### config.mk
export PLATFORM = ihp-sg13g2
export DESIGN_NAME = varint_enc_0
export DESIGN_NICKNAME = d
export VERILOG_FILES = /design/src/rtl/varint_enc_0.sv
export SDC_FILE = /design/constraint.sdc
export NUM_CORES = 1
export LEC_CHECK = 0
export BUFFER_PORTS_ARGS = -buffer_cell sg13g2_buf_2
export CORE_ASPECT_RATIO = 0.8
export CORE_UTILIZATION = 50
export CTS_CLUSTER_DIAMETER = 40
export DETAILED_ROUTE_END_ITERATION = 12
export HOLD_SLACK_MARGIN = 0.03
export PLACE_DENSITY = 0.76
export RECOVER_POWER = 100
export SKIP_LAST_GASP = 1
export SYNTH_ARGS = -nofsm -noshare
export SYNTH_HDL_FRONTEND = slang
export SYNTH_SLANG_ARGS = --single-unit
### constraint.sdc
create_clock -name clk -period 1.9 [get_ports clk]
set_input_delay 0.095 -clock clk [delete_from_list [all_inputs] [get_ports clk]]
set_output_delay 0.095 -clock clk [all_outputs]
set_load 0.03 [all_outputs]
### src/rtl/varint_enc_0.sv
// LEB128 varint encoder: pops {value, index} FIFO entries and streams
// the encoding LSB group first, one byte per handshake.
module varint_enc_0 #(
    parameter int DATA_WIDTH  = 32,
    parameter int INDEX_WIDTH = 10
) (
    input  logic                   clk,
    input  logic                   reset,
    input  logic                   enc_clr,
    input  logic                   varint_in_fifo_empty,
    input  logic [DATA_WIDTH-1:0]  varint_in_fifo_data,
    input  logic [INDEX_WIDTH-1:0] varint_in_index_data,
    output logic                   varint_in_fifo_pop,
    output logic                   varint_in_index_pop,
    output logic                   out_valid,
    input  logic                   out_ready,
    output logic [7:0]             out_data,
    output logic                   out_last,
    output logic [INDEX_WIDTH-1:0] out_index,
    output logic                   busy,
    output logic [31:0]            bytes_out,
    output logic [31:0]            values_out
);

    typedef enum logic [1:0] {
        IDLE = 2'd0,
        EMIT = 2'd1
    } state_t;

    state_t                 state, state_nxt;
    logic [DATA_WIDTH-1:0]  sr, sr_nxt;
    logic [INDEX_WIDTH-1:0] idx_q, idx_nxt;
    logic                   more;
    logic                   accept;
    logic                   pop;

    assign more      = |sr[DATA_WIDTH-1:7];
    assign out_valid = (state == EMIT);
    assign out_data  = out_valid ? {more, sr[6:0]} : 8'd0;
    assign out_last  = out_valid & ~more;
    assign out_index = idx_q;
    assign busy      = (state != IDLE);
    assign accept    = out_valid & out_ready;

    assign varint_in_fifo_pop  = pop;
    assign varint_in_index_pop = pop;

    always_comb begin
        state_nxt = state;
        sr_nxt    = sr;
        idx_nxt   = idx_q;
        pop       = 1'b0;
        case (state)
            IDLE: begin
                if (!varint_in_fifo_empty) begin
                    pop       = 1'b1;
                    sr_nxt    = varint_in_fifo_data;
                    idx_nxt   = varint_in_index_data;
                    state_nxt = EMIT;
                end
            end
            EMIT: begin
                if (accept) begin
                    if (more) begin
                        sr_nxt = sr >> 7;
                    end else if (!varint_in_fifo_empty) begin
                        // chain straight into the next entry, no bubble
                        pop     = 1'b1;
                        sr_nxt  = varint_in_fifo_data;
                        idx_nxt = varint_in_index_data;
                    end else begin
                        sr_nxt    = '0;
                        state_nxt = IDLE;
                    end
                end
            end
            default: begin
                sr_nxt    = '0;
                state_nxt = IDLE;
            end
        endcase
        if (reset || enc_clr) begin
            pop       = 1'b0;
            sr_nxt    = '0;
            idx_nxt   = '0;
            state_nxt = IDLE;
        end
    end

    always_ff @(posedge clk) begin
        if (reset) begin
            state      <= IDLE;
            sr         <= '0;
            idx_q      <= '0;
            bytes_out  <= '0;
            values_out <= '0;
        end else begin
            state <= state_nxt;
            sr    <= sr_nxt;
            idx_q <= idx_nxt;
            if (accept) begin
                bytes_out <= bytes_out + 32'd1;
            end
            if (accept && out_last) begin
                values_out <= values_out + 32'd1;
            end
        end
    end

endmodule

==> results of run 1 <==
==> worst paths after layout <==
check,endpoint,startpoint,depth (start not counted)
setup / recovery,out_last,sr[31],7
hold / removal,out_index[8],varint_in_index_data[8],3
setup reg to reg,sr[2],sr[31],7
hold reg to reg,values_out[30],values_out[30],2
==> timing repair <==
action,in CTS,in global routing
hold buffers,34,0
endpoints found under the setup margin,1,1
gates resized for setup,1,2
hold endpoints to repair,36,0
==> synthesized netlist by cell type (all sizes together) (14+ instances only) <==
master / number
a21o: 37
a21oi: 22
a22oi: 25
and2: 22
buf: 39
dfrbpq: 107
inv: 15
nand2: 25
nand3: 24
nand4: 19
nor2: 75
nor2b: 14
nor4: 14
o21ai: 17
or3: 14
xnor2: 19
xor2: 22
==> critical path: cells and delay by family (launching register included) <==
family	cells	cell delay, ns
AND/OR/NAND/NOR	4	0.78
buffers and inverters	3	0.42
flip-flops	1	0.20
==> cells in the final DEF, fill, tap and decap left out, types with 3 or more instances in the layout <==
master and n:
buf_16 16, tiehi 107, a21oi_1 21, or4_1 6
nand2_1 25, xor2_1 22, xnor2_1 19, and3_1 3
or3_1 14, buf_1 126, o21ai_1 17, nand3_1 24
nand4_1 19, a22oi_1 25, mux2_1 11, dfrbpq_1 107
nor3_1 9, nor4_1 10, and4_1 11, buf_2 48
inv_1 20, a21o_1 37, and2_1 22, nor2_1 73
nor4_2 4, nand3b_1 3, dlygate4sd3_1 34, nor2b_1 14
==> per-stage QoR <==
step	std cells	worst slack [ns]	instance area, µm²
after global placement	800	0.287	11900
after CTS	856	0.100	13200
after global routing	856	0.0166	13000
after detailed placement	800	0.251	11900
after floorplan	664	0.468	10700
final	856	0.108	13000
==> cell families after synthesis <==
group / after synthesis / share of synthesized area (%)
AOI/OAI and AO/OA: 102 / 11.4
xor gates and xnor gates: 41 / 6.02
buffers and inverters: 54 / 4.40
DFF: 107 / 53.0
muxes: 11 / 2.02
other: 1 / 0.0734
and+or+nand+nor: 242 / 23.0
==> routing by layer <==
metal | vias up | routed length (µm)
Metal1 | 2519 | -
Metal2 | 2193 | 11200
Metal3 | 88 | 9310
Metal4 | 0 | 347
Metal5 | - | 0
==> power by group through the flow <==
| stage | logic, µW | clock network (µW) | registers, µW |
|---|---|---|---|
| after detailed placement | 247 | 0 | 3140 |
| final | 293 | 1910 | 3110 |
| after floorplan | 150 | 0 | 3140 |
| after global placement | 242 | 0 | 3140 |
| after global routing | 321 | 2030 | 3110 |
| after CTS | 293 | 1940 | 3110 |
==> layout make-up <==
| type | count | area, µm² |
|---|---|---|
| Fill cell | 906 | 5970 |
| Tie cell | 107 | 777 |
| Timing Repair Buffer | 209 | 1930 |
| Clock inverter | 5 | 27.2 |
| Inverter | 15 | 81.6 |
| Multi-Input combinational cell | 396 | 4210 |
| Sequential cell | 107 | 5240 |
| Clock buffer | 17 | 749 |
==> state kept, by name, summed over array words and instances, names as in the netlist <==
| signal | flops |
|---|---|
| values_out | 32 |
| bytes_out | 32 |
| state | 1 |
| out_index | 10 |
| sr | 32 |
==> results by stage, run 1 <==
Floorplan:
- The overall die height is 161 µm.
- Tap insertion was completed with 0 tapcells.
- The boundary pin count is 134.
- The die covers ~31000 µm².
- The core footprint is between 15000 and 20000 µm².
- From left edge to right edge, the die measures around 190 µm.
- Once the floorplan was initialized, standard cells occupied 52.1% of the core.
- The total number of placement rows is 32.

Pwr:
- The proportion of power drawn by flip-flops and latches is roughly three fifths.
- After layout, the design draws a total of approximately 5300 µW.
- The switching power is between 800 and 900 µW.
- In this run, the combinational gates consume 5.5% of the power.
- IR analysis of the VDD net gives a maximum drop of 6330 µV.
- The power share of the clock group is between 30% and 40%.
- In this run the power density over the cells is 408 nW/µm².
- The switching power as a share of total power is between 15 and 20%.
- The internal power of the cells totals approximately 4500 µW.
- Summed over all cells, the static leakage comes to approximately 0.45 µW.

Timing:
- At the pin with the least slew margin, the transition time is ~0.38 ns.
- The setup skew after layout is 0.0144 ns.
- The max-slew violation count is 0.
- In this run the tightest slew margin relative to its limit is 84.7%.
- The post-route setup TNS is 0 ns.
- The ratio of final minimum period to clock period is between 90% and 100%.
- The final worst hold slack is approximately 0.059 ns.
- The max-fanout violation count is 1.
- Setup repair after global routing left no endpoint under its margin.
- The clock period minus worst slack is approximately 1.8 ns.
- The final count of hold timing violations was 0.
- Setup violations remaining at the end of the flow were counted as 0.
- Static timing analysis puts the maximum clock frequency at about 560 MHz.

Place:
- At the end of routability-driven placement, the weighted congestion stood at 0.580.
- The count of port buffers added during placement is about 130.
- The HPWL after detailed placement is around 16 mm.

Synthesis:
- The register area share after synthesis is between 50% and 60%.
- The register bit count reported by yosys is between 100 and 150.
- The area share of the largest cell type after synthesis is 53.0%.
- For this run, the leading register cell type out of synthesis is dfrbpq_1.
- Summed over all instances, the cell type with the most area after synthesis is dfrbpq_1.
- The combined area of all synthesized cells is ~10000 µm².
- Counting distinct cell types in the post-synthesis netlist gives 32.
- The total of warnings raised by yosys is 1.
- After synthesis, the cell types taking the most area are dfrbpq_1 53%, nor2_1 5.4%, a21o_1 4.8%.
- Synthesis produced a netlist whose cell count is between 500 and 600.
- Averaged over all synthesized cells, the footprint is 17.7 µm².

Clocking:
- The clock net in this run drives a total of 107 sinks.
- CTS built an H-tree with a depth of 4.
- Counting the buffers created by CTS gives 17.
- The root buffer cell chosen for the clock tree is buf_8.
- The TritonCTS clock tree is done.
- Buffers added to address setup during post-CTS repair amount to 0.
- After clock tree synthesis, the clock-pin slew on the worst setup and hold paths is roughly 0.030 ns.
- The worst-skew pair later-pin latency is about 0.3 ns.
- The longest clock path from root to sink contains 2 buffers.

Detailed routing:
- In the routed layout, each cell is associated on average with a via count of about 5.6.
- For this run, design rule violations remaining after detail routing come to 0.
- The detailed router finished its first iteration with ~240 violations.
- Once detail routing completed, the nets flagged for antenna violations numbered 0.
- The final layout contains routed wiring with a total length of ~21 mm.
- After detailed routing, the average wire length per cell comes to between 20 and 25 µm.
- The total number of vias is 4800.
- The first detailed-routing pass took 4 iterations.

GRT:
- The first-pass GRT wire length is 33.1 mm.
- Entering global routing, the biggest net connects 17 pins.
- The initial antenna violation count is 0.
- The Metal3 routing resource usage after global routing is between 10% and 20%.
- Across every metal layer, demand over resource in global routing totals under 10%.
- The Metal4 usage in global routing is 0%.
- In this run the most used layer during global routing was Metal2.
- Global routing consumed, on the Metal2 layer, 23.4% of the routing resources.
- Global routing finished with a remaining overflow of 0.
- The number of global-route vias before repair is approximately 4900.

Worst setup path:
- The cell repeated most along the worst path is buf_2.
- The signal on the critical path passes through nor4_1 -> nand4_1 -> buf_2 -> buf_1 -> nor3_2 -> and2_1 -> buf_2.
- Among all stages on the critical path, the largest delay is contributed by nor4_1.
- The category of the critical setup timing path is reg2out.
- STA classifies the critical path endpoint as an output port.
- For the worst setup path, the data required time is between 1.5 and 2 ns.
- The longest individual stage delay on the worst path is roughly 0.24 ns.
- The slack of the worst reg-to-reg path is roughly 0.16 ns.
- The startpoint class of the critical path is a flip-flop.
- The critical-path maximum fanout is 7.
- STA puts the critical path data arrival time at 1.70 ns.

Run status:
- The flow ran to the end, but the final reports show violations.
- The checks that failed: fanout limit.

Final layout:
- The final-stage net count is 900.
- Cells with a size suffix above 1 make up a little under 9% of the layout.
- The layout overhead on the synthesized area is 31.6%.
- 0 antenna diodes ended up in the layout.
- The post-layout utilization of the core is approximately 69%.

Run:
- Across the run, the number of max-cap violations was 0.

Min path:
- The min-delay analysis places its worst path in the category in2reg.
Power figures use the tool's default switching activity.
==> run 2, diff against run 1 <==
Settings changed: CORE_UTILIZATION 50 to 53, PLACE_DENSITY 0.76 to 0.8.
==> results by stage, run 2 (same netlist as run 1, synthesis figures left out) <==
Detailed routing:
- The detailed-routing iteration count for the pre-antenna-repair pass is 5 (was 4).
- The remaining routing DRC violations came to 0 (unchanged).
- The routed length per placed instance is 25.6 µm (was 24.4 µm).
- The total wirelength of the detailed-routed design was 22.1 mm (was 20.9 mm).
- The number of vias per cell after detailed routing came to 5.78 (was 5.61).
- The count of routing violations after the opening detailed-route iteration is 385 (was 239).
- The remaining antenna violation count after routing is 0 (unchanged).
- The total number of vias is 4997 (was 4800).

Timing:
- The final count of hold timing violations is 0 (unchanged).
- The max-fanout violation count is 1 (unchanged).
- The worst slew slack as a fraction of its limit is 81.6% (was 84.7%).
- The measured slew at the worst slew-check pin was 0.461 ns (was 0.383 ns).
- The setup skew after layout is 0.00859 ns (was 0.0144 ns).
- The max-slew violation count is 0 (unchanged).
- The count of endpoints failing setup in the final report is 0 (unchanged).
- The clock period minus worst slack is 1.87 ns (was 1.79 ns).
- The ratio of final minimum period to clock period is 98.2% (was 94.3%).
- The highest achievable clock rate is 536 MHz (was 558 MHz).
- The worst path setup slack after routing is 0.0347 ns (was 0.108 ns).

Final layout:
- The final-stage net count is 909 (was 900).
- The most common cell after layout, fill and taps aside is buf_1 (unchanged).
- The area occupied by multi-input gates came to 4250 µm² (was 4210 µm²).
- The number of antenna diodes is 0 (unchanged).
- The layout filler cell count is 803 (was 906).
- The combined flip-flop and latch cell area is 5240 µm² (unchanged).
- The layout overhead on the synthesized area is 32.8% (was 31.6%).
- Largest regs: bytes_out x32, sr x32, values_out x32 (unchanged).
- Top library cells by usage in the layout, fill and taps aside: 130 x buf_1, 107 x dfrbpq_1, 107 x tiehi (was 126 x buf_1, 107 x dfrbpq_1, 107 x tiehi).
- The cell area after layout is 13100 µm² (was 13000 µm²).
- The fraction of layout cells with a size suffix above 1 is 9.83% (was 8.64%).

Clocking:
- The maximum clock insertion buffer count is 2 (unchanged).
- The maximum level of the CTS H-tree is 4 (unchanged).
- The clock buffer count from CTS is 17 (unchanged).
- The total number of clock tree sinks is 107 (unchanged).
- The TritonCTS clock tree is done (unchanged).
- The clock edge transition at the registers on the reported setup and hold paths is 0.03 ns (about the same).
- The worst-skew pair later-pin latency is 0.30 ns (about the same).
- The root buffer selected by CTS is buf_8 (unchanged).

Worst setup path:
- The critical-path maximum fanout is 7 (unchanged).
- The category of the critical setup timing path is reg2out (unchanged).
- The startpoint class of the critical path is a flip-flop (unchanged).
- The arrival time of data at the critical path endpoint is 1.77 ns (was 1.70 ns).
- The element type at the critical path end is an output port (unchanged).
- The required time of the critical path is 1.80 ns (about the same).

Place:
- The pre-CTS setup slack is 0.121 ns (was 0.251 ns).
- The routability congestion estimate came to 0.566 (was 0.580).
- The HPWL after detailed placement is 16.3 mm (was 16.0 mm).
- The instance area at placement is 11900 µm² (unchanged).
- The count of port buffers added during placement came to 133 (unchanged).

GRT:
- The first-pass GRT wire length was 33.9 mm (was 33.1 mm).
- The number of global-route vias before repair is 4977 (was 4937).
- The total global routing overflow was 0 (unchanged).
- The layer carrying the most global-route usage is Metal2 (unchanged).
- The Metal4 usage in global routing is 0.361% (was 0%).
- The Metal2 global-route usage was 26.9% (was 23.4%).
- The combined global-route utilization of all metal layers is 10.1% (was 9.19%).
- The initial antenna violation count was 0 (unchanged).
- The Metal3 routing resource usage after global routing is 14.8% (was 14.2%).
- The pin count of the biggest net entering global routing is 17 (unchanged).

Pwr:
- The cell area power density is 406 nW/µm² (was 408 nW/µm²).
- The standby leakage power was 0.375 µW (was 0.449 µW).
- The maximum VDD drop is 13600 µV (was 6330 µV).

Floorplan:
- The tap cell instance count came to 0 (unchanged).
- The overall die height is 157 µm (was 161 µm).
- The boundary pin count is 134 (unchanged).
- The total number of placement rows is 31 (was 32).
- The full die area is 29500 µm² (was 30900 µm²).
- The effective utilization at floorplan is 55.5% (was 52.1%).
- The horizontal extent of the die is 188 µm (was 192 µm).
- The core footprint was 17800 µm² (was 19000 µm²).

Run:
- The max-capacitance violation count was 0 (unchanged).

Run status:
- Run status: complete, but fails checks (unchanged).
- Failing checks: fanout limit (unchanged).

Min path:
- The class of the tightest hold or removal check is in2reg (unchanged).
run 2: cell types whose count changed in the layout (fill, tap and decap cells not counted), moves of 2 or more:
cell     delta
buf_2       +4
buf_1       +4
nor4_1      -2
a21oi_1     -4
a21oi_2     +4
nor4_2      +2
run 2: worst paths after layout:
check / startpoint / end / slack (ns) / cells past startpoint
setup reg to reg: sr[31] / values_out[25] / 0.11 / 8
setup / recovery: sr[31] / out_last / 0.03 / 8
hold / removal: varint_in_index_data[9] / out_index[9] / 0.06 / 3
hold reg to reg: values_out[20] / values_out[20] / 0.34 / 2
run 2: power by group:
part	total, µW	switching, µW	internal, µW
Sequential	3120	21.7	3090
Combinational	304	165	139
Clock	1900	636	1270
Total	5320	823	4500
run 2: worst max-delay path: stages, from the launching register on:
cell      delay (ns)
dfrbpq_1        0.20
nor4_1          0.27
nand4_1         0.21
buf_1           0.13
buf_2           0.11
buf_2           0.12
nor3_1          0.18
and2_1          0.14
buf_2           0.12
run 2: metal layers:
metal	routed length, µm	share of wire (%)	vias to the layer above
Metal4	1200	5.4	2
Metal3	9270	42	187
Metal1	-	-	2542
Metal2	11700	53	2266
Metal5	7	0.032	-
run 2: cell type report:
| class | instances | share of cell area, % |
|---|---|---|
| clock buffers | 17 | 5.71 |
| tie cells | 107 | 5.91 |
| flip-flops and latches | 107 | 39.9 |
| inverters | 15 | 0.622 |
| multi-input cells | 396 | 32.3 |
| repair buffers | 218 | 15.3 |
| clock inverters | 5 | 0.207 |
run 2: per-stage QoR:
| step | hold WS (ns) | utilization (%) | power, µW | instances | setup TNS [ns] |
|---|---|---|---|---|---|
| after floorplan | 0.186 | - | 3290 | 664 | 0 |
| after global placement | 0.279 | 66.6 | 3380 | 804 | 0 |
| after detailed placement | 0.284 | 66.6 | 3380 | 804 | 0 |
| after CTS | 0.0392 | 74.1 | 5330 | 860 | 0 |
| after global routing | 0.0350 | 73.6 | 5450 | 865 | -0.182 |
| final | 0.0566 | 73.6 | 5320 | 865 | 0 |
run 2: timing repair:
item                                    CTS  global route
pin swaps                                 0             2
gates resized for setup                   1             4
hold endpoints to repair                 37             0
setup buffers                             0             5
endpoints found under the setup margin    2             6
hold buffers                             34             0
==> run 3, diff against run 2 <==
Settings changed: SETUP_SLACK_MARGIN set to 0.2.
==> results by stage, run 3 (same netlist as run 1, synthesis figures left out) <==
Timing:
- Setup repair after global routing could not meet its margin everywhere.
- The ratio of final minimum period to clock period is 89.4% (was 98.2%).
- The worst slew slack as a fraction of its limit was 85.2% (was 81.6%).
- The setup skew after layout was 0.00812 ns (was 0.00859 ns).
- The measured slew at the worst slew-check pin is 0.371 ns (was 0.461 ns).
- The clock period minus worst slack is 1.70 ns (was 1.87 ns).
- The max-slew violation count is 0 (unchanged).
- The post-route setup TNS is 0 ns (unchanged).
- The count of endpoints failing setup in the final report was 0 (unchanged).
- The worst path setup slack after routing is 0.202 ns (was 0.0347 ns).
- The highest achievable clock rate was 589 MHz (was 536 MHz).
- The max-fanout violation count is 1 (unchanged).
- The final count of hold timing violations was 0 (unchanged).

Min path:
- The startpoint of the tightest hold check path is varint_in_index_data[9] (unchanged).
- The class of the tightest hold or removal check is in2reg (unchanged).

Detailed routing:
- The remaining routing DRC violations came to 0 (unchanged).
- The remaining antenna violation count after routing is 0 (unchanged).
- The amount of wire on Metal4 after detailed routing came to 885 µm (was 1.20 mm).
- The count of routing violations after the opening detailed-route iteration is 353 (was 385).
- The number of vias per cell after detailed routing is 5.76 (was 5.78).
- The total wirelength of the detailed-routed design is 21.9 mm (was 22.1 mm).
- The top routing layer in use was Metal4 (was Metal5).
- The length of routed wiring on Metal2 is 11.8 mm (was 11.7 mm).
- The routed length per placed instance is 25.2 µm (was 25.6 µm).
- The detailed-routing iteration count for the pre-antenna-repair pass is 5 (unchanged).
- The routed length on Metal3 was 9.26 mm (was 9.27 mm).
- The total number of vias was 5014 (was 4997).

Floorplan:
- The effective utilization at floorplan is 55.5% (unchanged).
- The full die area was 29500 µm² (unchanged).
- The overall die height is 157 µm (unchanged).
- The tap cell instance count came to 0 (unchanged).
- The core footprint came to 17800 µm² (unchanged).
- The horizontal extent of the die is 188 µm (unchanged).
- The total number of placement rows came to 31 (unchanged).
- The boundary pin count is 134 (unchanged).

Clocking:
- The total number of clock tree sinks is 107 (unchanged).
- The clock buffer count from CTS is 17 (unchanged).
- The worst-skew pair later-pin latency came to 0.30 ns (about the same).
- The root buffer selected by CTS is buf_8 (unchanged).
- The TritonCTS clock tree was done (unchanged).
- The maximum clock insertion buffer count is 2 (unchanged).
- The clock edge transition at the registers on the reported setup and hold paths is 0.03 ns (about the same).
- The maximum level of the CTS H-tree came to 4 (unchanged).

Worst setup path:
- The slack of the worst reg-to-reg path is 0.22 ns (was 0.11 ns).
- The critical-path maximum fanout was 6 (was 7).
- Cell breakdown of the critical path: nor4_2 -> buf_1 -> and4_1 -> a21oi_2 -> nor2_2 -> buf_1 -> buf_2 (was nor4_1 -> nand4_1 -> buf_1 -> buf_2 -> buf_2 -> nor3_1 -> and2_1 -> buf_2).
- The critical path buffer and inverter count is 3 (was 4).
- The category of cells accounting for the largest share of critical-path delay is simple AND/OR/NAND/NOR gates (unchanged).
- The required time of the critical path is 1.80 ns (about the same).
- The element type at the critical path end is an output port (unchanged).
- The arrival time of data at the critical path endpoint came to 1.60 ns (was 1.77 ns).
- The beginning of the worst register-to-register path is sr[11] (was sr[31]).
- The worst-path cell with the longest stage delay is and4_1 (was nor4_1).
- The start point of the critical path was sr[11] (was sr[31]).
- The cell repeated most along the worst path is buf_1 (was buf_2).
- The startpoint class of the critical path is a flip-flop (unchanged).
- The category of the critical setup timing path is reg2out (unchanged).
- The longest individual stage delay on the worst path is 0.27 ns (about the same).

Place:
- The HPWL after detailed placement is 16.3 mm (unchanged).
- The pre-CTS setup slack is 0.121 ns (unchanged).
- The routability congestion estimate is 0.566 (unchanged).
- The count of port buffers added during placement is 133 (unchanged).
- The instance area at placement is 11900 µm² (unchanged).

Run status:
- Failing checks: fanout limit (unchanged).
- Run status: complete, but fails checks (unchanged).

GRT:
- The number of global-route vias before repair is 5051 (was 4977).
- The pin count of the biggest net entering global routing was 17 (unchanged).
- The initial antenna violation count was 0 (unchanged).
- The total global routing overflow is 0 (unchanged).
- The combined global-route utilization of all metal layers came to 10.2% (was 10.1%).
- The first-pass GRT wire length is 34.3 mm (was 33.9 mm).

Final layout:
- The layout filler cell count is 798 (was 803).
- The area occupied by multi-input gates is 4250 µm² (about the same).
- The layout overhead on the synthesized area is 33.1% (was 32.8%).
- The fraction of layout cells with a size suffix above 1 is 9.64% (was 9.83%).
- The cell area after layout is 13200 µm² (was 13100 µm²).
- The number of antenna diodes was 0 (unchanged).
- The combined flip-flop and latch cell area was 5250 µm² (was 5240 µm²).
- Largest regs: bytes_out x32, sr x32, values_out x32 (unchanged).
- Top library cells by usage in the layout, fill and taps aside: 139 x buf_1, 107 x tiehi, 104 x dfrbpq_1 (was 130 x buf_1, 107 x dfrbpq_1, 107 x tiehi).
- The final-stage net count is 915 (was 909).
- The most common cell after layout, fill and taps aside was buf_1 (unchanged).

Pwr:
- The cell area power density was 405 nW/µm² (was 406 nW/µm²).
- The maximum VDD drop was 19300 µV (was 13600 µV).
- The standby leakage power is 0.373 µW (was 0.375 µW).

Run:
- The max-capacitance violation count was 0 (unchanged).
run 3: where the power goes:
part	switching, µW	total (µW)	internal, µW
combinational	165	308	143
clock	636	1900	1270
sequential	21.0	3120	3100
total	822	5330	4510
run 3: worst paths after layout:
kind	end	cells after the start
worst max-delay path	varint_in_index_pop	7
worst min-delay path	out_index[9]	3
worst max register to register	sr[11]	8
worst min register to register	bytes_out[21]	2
run 3: worst min-delay path, delay by kind of cell:
kind	cells	cell delay (ns)
buf+inv	1	0.06
simple gates	1	0.07
mux	1	0.10
run 3: what timing repair did:
item,in CTS,in global routing
gates cloned,0,0
hold endpoints to repair,37,0
hold buffers,34,0
setup endpoints to repair,8,13
gates resized for setup,7,7
pin swaps,3,9
setup buffers,6,5
run 3: cell type report:
cell class,count,share of cell area (%)
repair buffers,224,15.5
clock buffers,17,5.69
tie cells,107,5.90
clock inverters,5,0.207
flip-flops and latches,107,39.8
inverters,15,0.620
multi-input cells,396,32.3
run 3: metrics by stage:
| step | power, µW | instances | util (%) | hold slack, ns |
|---|---|---|---|---|
| 2_1_floorplan | 3290 | 664 | - | 0.186 |
| 3_5_place_dp | 3380 | 804 | 66.6 | 0.284 |
| 3_3_place_gp | 3380 | 804 | 66.6 | 0.279 |
| 6_report | 5330 | 871 | 73.9 | 0.0560 |
| 5_1_grt | 5460 | 871 | 73.9 | 0.0349 |
| 4_1_cts | 5340 | 866 | 74.6 | 0.0392 |
run 3: metal layers:
layer,global-route usage [%],vias to the layer above
Metal5,0,-
Metal4,0.565,0
Metal3,14.8,164
Metal2,27.0,2297
Metal1,-,2553
